$ cat src/rtl/sdft_bin_pkg.sv
// Constants and types shared by the sdft bin writer, the waterfall scroller and freq_bram.
// Holds the sequencer state encodings and the log-code field layout.
package sdft_bin_pkg;

    localparam int FREQ_BINS_DEF = 320;
    localparam int ADDR_W_DEF    = 9;

    localparam int LOG_EXP_W = 4;
    localparam int LOG_MAN_W = 4;

    localparam logic [2:0] ST_IDLE    = 3'd0;
    localparam logic [2:0] ST_START   = 3'd1;
    localparam logic [2:0] ST_PROCESS = 3'd2;
    localparam logic [2:0] ST_READ    = 3'd3;
    localparam logic [2:0] ST_DRAIN   = 3'd4;

    // Colour index: octave in the upper nibble, first four fraction bits below it.
    typedef struct packed {
        logic [LOG_EXP_W-1:0] exponent;
        logic [LOG_MAN_W-1:0] mantissa;
    } logCode_t;

endpackage

$ cat src/rtl/log_compress.sv
// Combinational log-scale compressor: leading-one position plus the four bits below it.
// Values 0 and 1 both map to code 0.
module log_compress
    import sdft_bin_pkg::*;
#(
    parameter int BIN_W  = 16,
    parameter int DATA_W = 8
) (
    input  logic [BIN_W-1:0]  value_i,
    output logic [DATA_W-1:0] code_o
);

    logic [LOG_EXP_W-1:0] lead;
    logic [BIN_W-1:0]     norm;
    logCode_t             code;

    // Shifting the leading one up to the MSB leaves the mantissa bits right below it, zero-filled.
    always_comb begin
        lead = '0;
        for (int i = 1; i < BIN_W; i++) begin
            if (value_i[i]) begin
                lead = LOG_EXP_W'(i);
            end
        end
        norm          = value_i << (LOG_EXP_W'(BIN_W - 1) - lead);
        code.exponent = lead;
        code.mantissa = norm[BIN_W-2 -: LOG_MAN_W];
        if (value_i <= BIN_W'(1)) begin
            code = '0;
        end
        code_o = DATA_W'(code);
    end

endmodule

$ cat src/rtl/sdft_bin_writer.sv
// Sequencer feeding ADC samples to the sliding DFT and writing log-compressed bins to the BRAM.
// Address-to-write latency is two cycles: sdft register, then the gain/saturate register.
module sdft_bin_writer
    import sdft_bin_pkg::*;
#(
    parameter int SAMPLE_WIDTH = 12,
    parameter int DATA_W       = 8,
    parameter int BIN_W        = 16,
    parameter int FREQ_BINS    = FREQ_BINS_DEF,
    parameter int ADDR_W       = ADDR_W_DEF
) (
    input  logic                    clk_i,
    input  logic                    reset_i,
    input  logic                    enable_i,
    input  logic [2:0]              gain_i,
    input  logic [SAMPLE_WIDTH-1:0] adc_data_i,
    input  logic                    sdft_ready_i,
    output logic                    sdft_start_o,
    output logic [DATA_W-1:0]       sdft_sample_o,
    output logic                    sdft_read_o,
    output logic [ADDR_W-1:0]       bin_addr_o,
    input  logic [BIN_W-1:0]        bin_out_i,
    output logic                    bram_w_en_o,
    output logic [ADDR_W-1:0]       bram_w_addr_o,
    output logic [DATA_W-1:0]       bram_w_data_o,
    output logic                    frame_done_o
);

    localparam logic [ADDR_W-1:0] LAST_ADDR = ADDR_W'(FREQ_BINS - 1);

    logic [2:0]        state_q,     state_d;
    logic              start_q,     start_d;
    logic [DATA_W-1:0] sample_q,    sample_d;
    logic              read_q,      read_d;
    logic [ADDR_W-1:0] addr_q,      addr_d;
    logic              rdValid_q,   rdValid_d;
    logic [ADDR_W-1:0] rdAddr_q,    rdAddr_d;
    logic              s1Valid_q,   s1Valid_d;
    logic [ADDR_W-1:0] s1Addr_q,    s1Addr_d;
    logic [BIN_W-1:0]  s1Data_q,    s1Data_d;
    logic              frameDone_q, frameDone_d;

    logic [BIN_W+6:0]  shifted;
    logic [BIN_W-1:0]  saturated;

    // rdValid/rdAddr track the sdft's own output register so tags line up with bin_out.
    always_comb begin
        state_d     = state_q;
        start_d     = start_q;
        sample_d    = sample_q;
        read_d      = read_q;
        addr_d      = addr_q;
        rdValid_d   = read_q;
        rdAddr_d    = addr_q;

        shifted     = {7'b0, bin_out_i} << gain_i;
        saturated   = (|shifted[BIN_W+6:BIN_W]) ? '1 : shifted[BIN_W-1:0];
        s1Valid_d   = rdValid_q;
        s1Addr_d    = rdAddr_q;
        s1Data_d    = rdValid_q ? saturated : '0;
        frameDone_d = rdValid_q && (rdAddr_q == LAST_ADDR);

        case (state_q)
            ST_IDLE: begin
                if (enable_i && sdft_ready_i) begin
                    sample_d = adc_data_i[SAMPLE_WIDTH-1 -: DATA_W];
                    start_d  = 1'b1;
                    state_d  = ST_START;
                end
            end
            ST_START: begin
                if (!sdft_ready_i) begin
                    start_d = 1'b0;
                    state_d = ST_PROCESS;
                end
            end
            ST_PROCESS: begin
                start_d = 1'b0;
                if (sdft_ready_i) begin
                    read_d  = 1'b1;
                    addr_d  = '0;
                    state_d = ST_READ;
                end
            end
            ST_READ: begin
                if (addr_q == LAST_ADDR) begin
                    read_d  = 1'b0;
                    addr_d  = '0;
                    state_d = ST_DRAIN;
                end else begin
                    addr_d = addr_q + 1'b1;
                end
            end
            ST_DRAIN: begin
                if (frameDone_q) begin
                    state_d = ST_IDLE;
                end
            end
            default: begin
                start_d = 1'b0;
                read_d  = 1'b0;
                addr_d  = '0;
                state_d = ST_IDLE;
            end
        endcase
    end

    always_ff @(posedge clk_i) begin
        if (reset_i) begin
            state_q     <= ST_IDLE;
            start_q     <= 1'b0;
            sample_q    <= '0;
            read_q      <= 1'b0;
            addr_q      <= '0;
            rdValid_q   <= 1'b0;
            rdAddr_q    <= '0;
            s1Valid_q   <= 1'b0;
            s1Addr_q    <= '0;
            s1Data_q    <= '0;
            frameDone_q <= 1'b0;
        end else begin
            state_q     <= state_d;
            start_q     <= start_d;
            sample_q    <= sample_d;
            read_q      <= read_d;
            addr_q      <= addr_d;
            rdValid_q   <= rdValid_d;
            rdAddr_q    <= rdAddr_d;
            s1Valid_q   <= s1Valid_d;
            s1Addr_q    <= s1Addr_d;
            s1Data_q    <= s1Data_d;
            frameDone_q <= frameDone_d;
        end
    end

    log_compress #(
        .BIN_W  (BIN_W),
        .DATA_W (DATA_W)
    ) u_logCompress (
        .value_i (s1Data_q),
        .code_o  (bram_w_data_o)
    );

    assign sdft_start_o  = start_q;
    assign sdft_sample_o = sample_q;
    assign sdft_read_o   = read_q;
    assign bin_addr_o    = addr_q;
    assign bram_w_en_o   = s1Valid_q;
    assign bram_w_addr_o = s1Addr_q;
    assign frame_done_o  = frameDone_q;

endmodule

$ cat config.mk
export PLATFORM = asap7
export DESIGN_NAME = sdft_bin_writer
export DESIGN_NICKNAME = d
export VERILOG_FILES = /design/src/rtl/sdft_bin_pkg.sv /design/src/rtl/log_compress.sv /design/src/rtl/sdft_bin_writer.sv
export SDC_FILE = /design/constraint.sdc
export NUM_CORES = 1
export LEC_CHECK = 0
export BUFFER_PORTS_ARGS = -buffer_cell BUFx2_ASAP7_75t_R
export CELL_PAD_IN_SITES_DETAIL_PLACEMENT = 1
export CELL_PAD_IN_SITES_GLOBAL_PLACEMENT = 1
export CORE_ASPECT_RATIO = 0.8
export CORE_MARGIN = 0.5
export CORE_UTILIZATION = 44
export CORNER = BC
export CTS_CLUSTER_SIZE = 12
export DETAILED_ROUTE_END_ITERATION = 16
export PLACE_DENSITY = 0.84
export SYNTH_ARGS = -nofsm -noshare
export SYNTH_HDL_FRONTEND = slang
export SYNTH_SLANG_ARGS = --single-unit
$ cat constraint.sdc
# times in ps, capacitances in fF
create_clock -name clk_i -period 343 [get_ports clk_i]
set_input_delay 68.6 -clock clk_i [delete_from_list [all_inputs] [get_ports clk_i]]
set_output_delay 68.6 -clock clk_i [all_outputs]
set_load 10 [all_outputs]
==> run_results.csv, run 1 <==
group,metric,value,unit
sta,tightest_slew,83.4,ps
layout,finalInstanceArea,63.1,µm²
pwr,p_total,816,µW
logic_synthesis,ys_ff_latch,59,
clocking,hold_buffers,0,
logic_synthesis,yosys.area.top_type_share,31.8,%
clocking,clockBufferDepth,2,
worst_setup_path,worstSetupStartpointType,"flip-flop",
logic_synthesis,avgSynthCellArea,0.120,µm²
layout,mostFrequentLayoutCell,"BUFx2",
routing,ant_nets,0,
floorplanning,die_area,146,µm²
placement,gp_congestion,0.537,
worst_setup_path,endpoint_kind,"primary output",
global_route,grt_pass1_wl,1780,µm
sta,setup_viol,0,
worst_setup_path,cp_max_fo,6,
logic_synthesis,synth.area.top_cells,"DFFHQNx1 32%, AO21x1 6.8%, AOI21x1 6.5%",
worst_hold_path,hp-start,"rdAddr_q[0]",
global_route,grt_start_max_net_pins,21,
layout,stdcell_count,604,
global_route,grt_pass1_vias,3976,
sta,drv_slew,0,
floorplanning,core,120,µm²
logic_synthesis,synth_area_leader_cell,"DFFHQNx1",
sta,rsz0062_at_grt,"yes",
sta,timing.final.hold_violations,0,
clocking,cts.htree.levels,3,
logic_synthesis,syn_nets,488,
worst_setup_path,r2r-end,"state_q[1]",
global_route,grt_usage,9.10,%
worst_setup_path,rrSetupSlack,97,ps
routing,via_per_inst,6.81,
routing,drt_pass1_iterations,4,
routing,wl_per_cell,1.75,µm
logic_synthesis,ys.flop_type,"DFFHQNx1",
sta,max_clock_freq,2980,MHz
placement,placed_area,59.7,µm²
flow_run,drv_cap,0,
clocking,cts_buffers,9,
placement,dp.cells,574,
run_status,status,"finished clean",
worst_hold_path,hold_class,"reg2reg",
floorplanning,rows,36,
logic_synthesis,synth-warning-count,1,
placement,hpwl,824,µm
clocking,cts_root_buffer,"BUFx4",
logic_synthesis,syn_area,54.2,µm²
logic_synthesis,synth.distinct_cells,38,
routing,drc,0,
pwr,ir_worst_vdd,3.93,mV
logic_synthesis,yosysSeqAreaShare,31.8,%
sta,finalCriticalPeriod,336,ps
layout,nets,562,
layout,n_antenna_cell,0,
floorplanning,start_util,45.2,%
placement,portBuffers,68,
sta,period_share,98.0,%
routing,wirelength,1060,µm
worst_setup_path,crit_required,274,ps
worst_hold_path,holdPathStages,1,
layout,drive_gt1_share,43.8,%
clocking,cts_tree,"built",
worst_setup_path,worstPathArrival,267,ps
pwr,powerDensity,12900,nW/µm²
layout,area_growth,16.5,%
global_route,gr-total-overflow,0,
placement,pre_cts_ws,29.5,ps
sta,setup_slack,7.03,ps
routing,dr_total_vias,4112,
floorplanning,die_w,13.4,µm
sta,clock_skew,3.02,ps
clocking,cts.sinks,59,
worst_setup_path,path_class,"reg2out",
layout,final_cell_mix,"66 x BUFx2, 56 x INVx1, 51 x DFFHQNx1",
sta,relSlewSlack,73.9,%
clocking,clk_pin_slew_worst_paths,15,ps
worst_setup_path,r2r-start,"bin_addr_o[0]",
logic_synthesis,synthCells,453,
logic_synthesis,async_flop_share,0,%
worst_setup_path,startpoint,"s1Data_q[11]",
floorplanning,io_pins,73,
floorplanning,die_h,10.9,µm
routing,drt_iter0_drc,98,
worst_hold_path,min_delay_worst_endpoint,"bram_w_addr_o[0]",
worst_setup_path,reg2regPathDepth,7,
clocking,insertion_delay,46,ps
pwr,leakagePower,0.0438,µW
==> cell usage after synthesis (2+ instances only) <==
cell type / n
AOI211x1: 3
OR3x1: 7
AND3x1: 16
AND2x2: 38
AOI22x1: 2
DFFHQNx1: 59
AO32x1: 6
BUFx6f: 3
OAI21x1: 9
OA221x2: 2
AO22x1: 5
OR4x1: 8
AOI21x1: 30
OR2x2: 5
AO21x1: 42
AO221x1: 2
OA211x2: 25
NOR2x1: 32
BUFx2: 22
NAND2x1: 21
INVx1: 57
AND4x1: 9
AO211x2: 6
OA21x2: 30
==> registers in the layout (all words and copies together) (netlist names) <==
name / cells
s1Data_q: 16
bin_addr_o: 9
bram_w_addr_o: 9
rdAddr_q: 9
sdft_sample_o: 8
state_q: 3
bram_w_en_o: 1
frame_done_o: 1
rdValid_q: 1
sdft_read_o: 1
sdft_start_o: 1
==> layout make-up <==
class	count	area [µm²]
fill	878	56.6
multi-input combinational	308	32.2
sequential	59	17.3
timing repair buffer	90	7.14
inverter	59	2.67
tap	72	2.10
clock buffer	13	1.41
clock inverter	3	0.248
==> routing by layer <==
metal	GRT usage [%]	wire length (µm)	vias up
M7	0	0	-
M6	0	0	0
M5	2.36	27	0
M4	2.65	70	36
M3	17.0	492	166
M2	22.5	469	2190
M1	-	-	1720
==> logic make-up (layout without fill, tap and decap cells) <==
kind of cell / Yosys count / after routing / synth area share, %
AO/OA/AOI/OAI: 166 / 166 / 35.4
XOR/XNOR: 1 / 1 / 0.296
buffers and inverters: 86 / 165 / 9.05
flip-flops: 59 / 59 / 31.8
AND/OR/NAND/NOR: 141 / 141 / 23.5
==> worst max-delay path by stage <==
stage,endpoint,depth (start not counted)
CTS,bram_w_data_o[1],9
global placement,bram_w_data_o[3],9
global route,bram_w_data_o[0],9
finish,bram_w_data_o[0],9
detailed placement,bram_w_data_o[3],9
floorplan,bram_w_data_o[3],8
==> per-stage QoR <==
stage	TNS, ps	utilization, %	hold slack, ps
floorplan	0	-	35.2
global placement	0	49.9	36.3
detailed placement	0	49.9	36.8
CTS	0	52.3	35.2
global route	-3.74	52.7	35.7
finish	0	52.7	34.5
==> timing repair <==
| item | CTS | global route |
|---|---|---|
| setup buffers | 10 | 4 |
| setup endpoints to repair | 4 | 4 |
| pin swaps | 2 | 1 |
| resized for setup | 10 | 6 |
==> power breakdown <==
group          switching (µW)  internal (µW)
registers                27.0            294
logic                     172            124
clock network            98.3            101
total                     297            519
==> worst max-delay path, cell delays in order (launching register included) <==
cell	delay, ps
DFFHQNx2	52
INVx1	18
OA21x2	19
OA21x2	19
OAI21x1	18
BUFx6f	19
AO211x2	17
OA211x2	27
AOI21x1	10
BUFx3	22
Note: power is estimated with default switching activity, not from simulation.
==> inputs of run 2 (changes only) <==
Settings changed: CORE_UTILIZATION 44 to 35, PLACE_DENSITY 0.84 to 0.7, SYNTH_HIERARCHICAL set to 1, SYNTH_MINIMUM_KEEP_SIZE set to 0.
==> run 2 against run 1 <==
- the flow now finishes with violations (negative setup slack)
- clock skew grew 0.55 ps
- cell area rose by 9.5%
- first-iteration DRC count is 3.1% higher
- global-route usage fell by 1.3 points
- register-to-register slack gained 41 ps
- sequential power hardly changed
- cell count grew 10%
- synthesized cell count increased by 9.9%
- critical path type unchanged
==> run_results.csv, run 2 <==
group,metric,value,unit
sta,max_clock_freq,2890,MHz
global_route,grt_usage,7.85,%
layout,nFillCells,1092,
worst_setup_path,worstPathArrival,278,ps
layout,final_cell_mix,"74 x INVx1, 64 x BUFx2, 59 x DFFHQNx1",
sta,clock_skew,3.56,ps
run_status,status,"complete, but fails checks",
sta,drv_slew,0,
floorplanning,die_w,15.4,µm
worst_setup_path,cp_max_fo,6,
worst_setup_path,endpoint_kind,"primary output",
logic_synthesis,ys_ff_latch,59,
routing,drc,0,
sta,setup_slack,-3.41,ps
sta,period_share,101,%
clocking,cts_buffers,9,
layout,register_area,17.2,µm²
layout,fin_util,42.4,%
logic_synthesis,synth.area.top_cells,"DFFHQNx1 29%, OA211x2 11%, INVx1 6.1%",
routing,dr_total_vias,4549,
routing,drt_iter0_drc,101,
clocking,clockBufferDepth,2,
sta,tightest_slew,88.5,ps
floorplanning,rows,42,
logic_synthesis,synthCells,498,
floorplanning,core,163,µm²
sta,relSlewSlack,72.3,%
placement,pre_cts_ws,28.6,ps
logic_synthesis,synth_area_leader_cell,"DFFHQNx1",
logic_synthesis,avgSynthCellArea,0.117,µm²
clocking,cts.sinks,59,
clocking,clk_pin_slew_worst_paths,17,ps
logic_synthesis,async_flop_share,0,%
logic_synthesis,synth_top_cells_by_count,"82 x INVx1, 59 x DFFHQNx1, 53 x OA211x2, 40 x AO21x1, 35 x NOR2x1",
clocking,cts_tree,"built",
logic_synthesis,yosysMostFrequentCell,"INVx1",
logic_synthesis,syn_nets,533,
pwr,p_total,837,µW
logic_synthesis,syn_area,58.4,µm²
placement,portBuffers,68,
clocking,cts_root_buffer,"BUFx4",
floorplanning,die_area,194,µm²
logic_synthesis,yosysSeqAreaShare,29.4,%
floorplanning,die_h,12.6,µm
flow_run,drv_cap,0,
pwr,ir_worst_vdd,2.99,mV
layout,largest_reg_flops,16,
layout,n_antenna_cell,0,
worst_setup_path,crit_required,274,ps
worst_hold_path,hold_class,"in2reg",
sta,rsz0062_at_grt,"yes",
placement,gp_congestion,0.565,
clocking,insertion_delay,48,ps
global_route,grt_pass1_wl,2030,µm
logic_synthesis,synth.distinct_cells,38,
worst_setup_path,path_class,"reg2out",
global_route,gr-total-overflow,0,
routing,wirelength,1250,µm
logic_synthesis,synth-warning-count,33,
sta,timing.final.hold_violations,0,
sta,setup_viol,2,
global_route,grt_start_max_net_pins,26,
routing,via_per_inst,6.83,
routing,wl_per_cell,1.88,µm
layout,nets,612,
layout,regMostFlops,"s1Data_q",
layout,mostFrequentLayoutCell,"INVx1",
sta,holdWs,33.1,ps
worst_setup_path,worstSetupStartpointType,"flip-flop",
floorplanning,start_util,35.9,%
floorplanning,io_pins,73,
routing,drt_pass1_iterations,4,
placement,hpwl,940,µm
run_status,violations,"negative setup slack",
logic_synthesis,yosys.area.top_type_share,29.4,%
routing,ant_nets,0,
global_route,grt_pass1_vias,4463,
layout,area_growth,18.2,%
pwr,powerDensity,12100,nW/µm²
sta,fin_setup_tns,-6.07,ps
layout,multiInputGateArea,35.1,µm²
layout,drive_gt1_share,46.4,%
clocking,hold_buffers,0,
logic_synthesis,ys.flop_type,"DFFHQNx1",
sta,finalCriticalPeriod,346,ps
clocking,cts.htree.levels,3,
pwr,leakagePower,0.0474,µW
-- run 2: cell count changes after synthesis, moves of 7 or more --
| cell | previous run | this run |
|---|---|---|
| INVx1 | 57 | 82 |
| AOI211x1 | 3 | 10 |
| OA21x2 | 30 | 23 |
| AOI21x1 | 30 | 13 |
| OR2x2 | 5 | 13 |
| OA211x2 | 25 | 53 |
-- run 2: logic make-up (layout without fill, tap and decap cells) --
| logic type | count (synthesis) | count (layout) | share of synthesized area, % |
|---|---|---|---|
| compound gates | 179 | 179 | 37.6 |
| simple gates | 143 | 143 | 22.0 |
| buf+inv | 116 | 200 | 10.7 |
| flops | 59 | 59 | 29.4 |
| xor+xnor | 1 | 1 | 0.275 |
-- run 2: critical path: stages, from the launching register on --
cell	delay (ps)
DFFHQNx1	39
INVx2	10
INVx2	6
OA211x2	24
OA211x2	28
OA21x2	28
BUFx6f	17
AND2x2	14
OA21x2	16
OR4x1	28
BUFx6f	18
-- run 2: worst paths after layout --
check | start | to | slack [ps] | depth (start not counted)
setup reg to reg | state_q[1] | state_q[1] | 138 | 5
hold reg to reg | rdAddr_q[0] | bram_w_addr_o[0] | 35 | 1
hold / removal | reset_i | state_q[0] | 33 | 2
setup / recovery | s1Data_q[5] | bram_w_data_o[3] | -3 | 10
-- run 2: final cells by class --
class                           count  share of cell area (%)
Clock buffer                       11                    2.13
Clock inverter                      5                    1.01
Inverter                           85                    5.70
Multi-Input combinational cell    323                    50.9
Sequential cell                    59                    24.9
Tap cell                           84                    3.55
Timing Repair Buffer               98                    11.7
Timing Repair inverter              1                  0.0845
-- run 2: where the power goes --
group	switching [µW]	internal, µW
logic	162	123
registers	28.4	290
clock network	114	119
-- run 2: through the flow --
step	std cells	cell area, µm²
final	666	69.0
after global routing	666	69.0
after CTS	664	68.6
after detailed placement	628	64.2
after global placement	628	64.2
after floorplan	498	58.4
-- run 2: per-layer routing --
metal  vias to the layer above  wire, µm  track usage, %
M7                           -         0               0
M6                           0         0               0
M5                           0        25            1.89
M4                          39        93            3.22
M3                         199       577            14.9
M2                        2409       554            18.4
M1                        1902         -               -
-- run 2: what timing repair did --
action | in CTS | in global routing
cloned | 1 | 0
gates resized for setup | 20 | 6
hold endpoints to repair | 0 | 0
setup endpoints to repair | 4 | 4
pin swaps | 8 | 7
setup buffers | 19 | 2
==> inputs of run 3 (changes only) <==
Settings changed: ABC_AREA set to 1, SKIP_CTS_REPAIR_TIMING set to 1.
==> run 3 against run 2 <==
- the flow still finishes with violations (negative setup slack)
- critical path depth is 4 higher
- hold slack better by 0.28 ps
- maximum frequency is 1.3% lower
- core utilization is 0.052 points lower
- setup slack worse by 4.6 ps
- first-iteration DRC count fell by 41%
- register-to-register slack improved by 9 ps
- clock-buffer cell count is 2 higher
- power up 79%
- critical endpoint unchanged
- largest power group is now combinational cells
==> run_results.csv, run 3 <==
group,metric,value,unit
sta,rsz0062_at_grt,"yes",
sta,relSlewSlack,56.9,%
floorplanning,die_area,195,µm²
routing,drc,0,
pwr,switching_share,45.8,%
floorplanning,die_w,15.5,µm
floorplanning,rows,42,
flow_run,drv_cap,0,
worst_setup_path,worstSetupStartpointType,"flip-flop",
layout,regMostFlops,"s1Data_q",
pwr,p_clk_share,21.3,%
clocking,cts_tree,"built",
routing,ant_nets,0,
worst_setup_path,startpoint,"s1Data_q[4]",
sta,period_share,102,%
sta,drv_slew,0,
pwr,p_seq_share,21.1,%
run_status,status,"complete, but fails checks",
pwr,power.switching,686,µW
floorplanning,start_util,36.0,%
floorplanning,die_h,12.6,µm
worst_setup_path,path_class,"reg2out",
global_route,gr-total-overflow,0,
worst_hold_path,hp-start,"rdAddr_q[2]",
worst_hold_path,hold_class,"reg2reg",
sta,setup_slack,-8.00,ps
global_route,grt_start_max_net_pins,32,
worst_setup_path,worstPathArrival,282,ps
worst_setup_path,endpoint_kind,"primary output",
layout,area_growth,17.4,%
placement,gp_congestion,0.543,
sta,tightest_slew,138,ps
worst_setup_path,crit_required,274,ps
floorplanning,core,164,µm²
global_route,grt_pass1_wl,1810,µm
layout,multiInputGateArea,35.0,µm²
sta,max_clock_freq,2850,MHz
sta,clock_skew,2.80,ps
global_route,m2_usage,18.0,%
logic_synthesis,ys_ff_latch,59,
global_route,grt_usage,7.04,%
layout,final_cell_mix,"93 x INVx1, 77 x NOR2x1, 64 x BUFx2",
layout,drive_gt1_share,28.9,%
logic_synthesis,synth_top_cells_by_count,"96 x INVx1, 77 x NOR2x1, 59 x DFFHQNx1, 55 x OAI21x1, 54 x NAND2x1",
logic_synthesis,yosysSeqAreaShare,29.2,%
logic_synthesis,yosysMostFrequentCell,"INVx1",
routing,drt_pass1_iterations,2,
layout,largest_reg_flops,16,
run_status,violations,"negative setup slack",
sta,holdWs,33.4,ps
floorplanning,io_pins,73,
placement,portBuffers,68,
logic_synthesis,yosys.area.top_type_share,29.2,%
pwr,power.internal,812,µW
layout,register_area,17.2,µm²
layout,mostFrequentLayoutCell,"INVx1",
clocking,insertion_delay,46,ps
routing,via_per_inst,5.85,
sta,setup_viol,4,
logic_synthesis,synth-warning-count,33,
logic_synthesis,synth.distinct_cells,31,
global_route,grtUsagem3,12.6,%
logic_synthesis,synth.area.top_cells,"DFFHQNx1 29%, NOR2x1 11%, OAI21x1 11%",
layout,n_antenna_cell,0,
layout,nets,639,
global_route,grtUsagem4,2.04,%
logic_synthesis,synthCells,526,
routing,wl_per_cell,1.58,µm
logic_synthesis,syn_nets,561,
pwr,p_total,1500,µW
routing,dr_total_vias,4054,
clocking,clockBufferDepth,2,
worst_setup_path,cp_max_fo,6,
routing,wirelength,1100,µm
logic_synthesis,ys.flop_type,"DFFHQNx1",
pwr,leakagePower,0.0448,µW
clocking,cts_root_buffer,"BUFx4",
logic_synthesis,async_flop_share,0,%
logic_synthesis,synth_area_leader_cell,"DFFHQNx1",
clocking,cts_buffers,9,
sta,finalCriticalPeriod,351,ps
logic_synthesis,avgSynthCellArea,0.112,µm²
clocking,cts.sinks,59,
pwr,ir_worst_vdd,9.50,mV
clocking,clk_pin_slew_worst_paths,18,ps
worst_setup_path,r2r-start,"state_q[1]",
clocking,cts.htree.levels,3,
routing,drt_iter0_drc,60,
global_route,grt_pass1_vias,3995,
placement,hpwl,900,µm
layout,nFillCells,1118,
global_route,busiest_layer,"M2",
logic_synthesis,syn_area,58.9,µm²
pwr,combPwrFrac,57.6,%
pwr,powerDensity,21600,nW/µm²
sta,timing.final.hold_violations,0,
run 3: layer usage:
metal  routed length, µm  up-vias
M4                    54       36
M6                     0        0
M7                     0        -
M1                     -     1793
M3                   486      135
M5                    21        0
M2                   535     2090
run 3: power groups by stage:
stage | clock, µW | combinational [µW] | sequential, µW
after floorplan | 0 | 702 | 323
after global placement | 0 | 786 | 325
after detailed placement | 0 | 792 | 326
after CTS | 323 | 794 | 316
after global routing | 330 | 899 | 317
final | 319 | 863 | 316
run 3: kinds of logic (layout without fill, tap and decap cells):
group                     after synthesis  in the layout  share of synthesized area (%)
AOI/OAI and AO/OA                     145            145                           27.3
buffers and inverters                 125            206                           11.9
and+or+nand+nor                       196            198                           31.3
xor gates and xnor gates                1              1                          0.272
DFF                                    59             59                           29.2
run 3: path summary, 6_finish.rpt:
path / end / slack (ps) / depth (start not counted)
max: bram_w_data_o[3] / -8 / 14
min: bram_w_addr_o[2] / 33 / 1
max reg2reg: bin_addr_o[5] / 146 / 7
min reg2reg: bram_w_addr_o[2] / 33 / 1
run 3: critical path: stages (launching register included):
cell      delay [ps]
DFFHQNx1          35
INVx1             18
INVx1             16
AOI21x1           11
OAI21x1            9
AOI21x1           11
OAI21x1            9
AOI21x1           22
NOR2x2            22
BUFx6f            19
NAND3x1           10
OAI21x1           12
AOI21x1           12
OAI21x1            9
BUFx6f            17
run 3: final cells by class:
cell class                      count  share of cell area [%]
Clock buffer                       13                    3.56
Clock inverter                      3                   0.463
Inverter                          105                    7.04
Multi-Input combinational cell    344                    50.6
Sequential cell                    59                    24.9
Tap cell                           84                    3.54
Timing Repair Buffer               85                    9.99
run 3: through the flow:
step	TNS [ps]	cells	area [µm²]	worst slack, ps	util (%)
floorplan	0	526	58.9	36.9	-
global placement	0	664	64.7	26.8	39.5
detailed placement	0	664	64.7	24.0	39.5
CTS	-105	680	67.4	-28.5	41.3
global route	-82.5	693	69.2	-20.8	42.3
finish	-27.4	693	69.2	-8.00	42.3
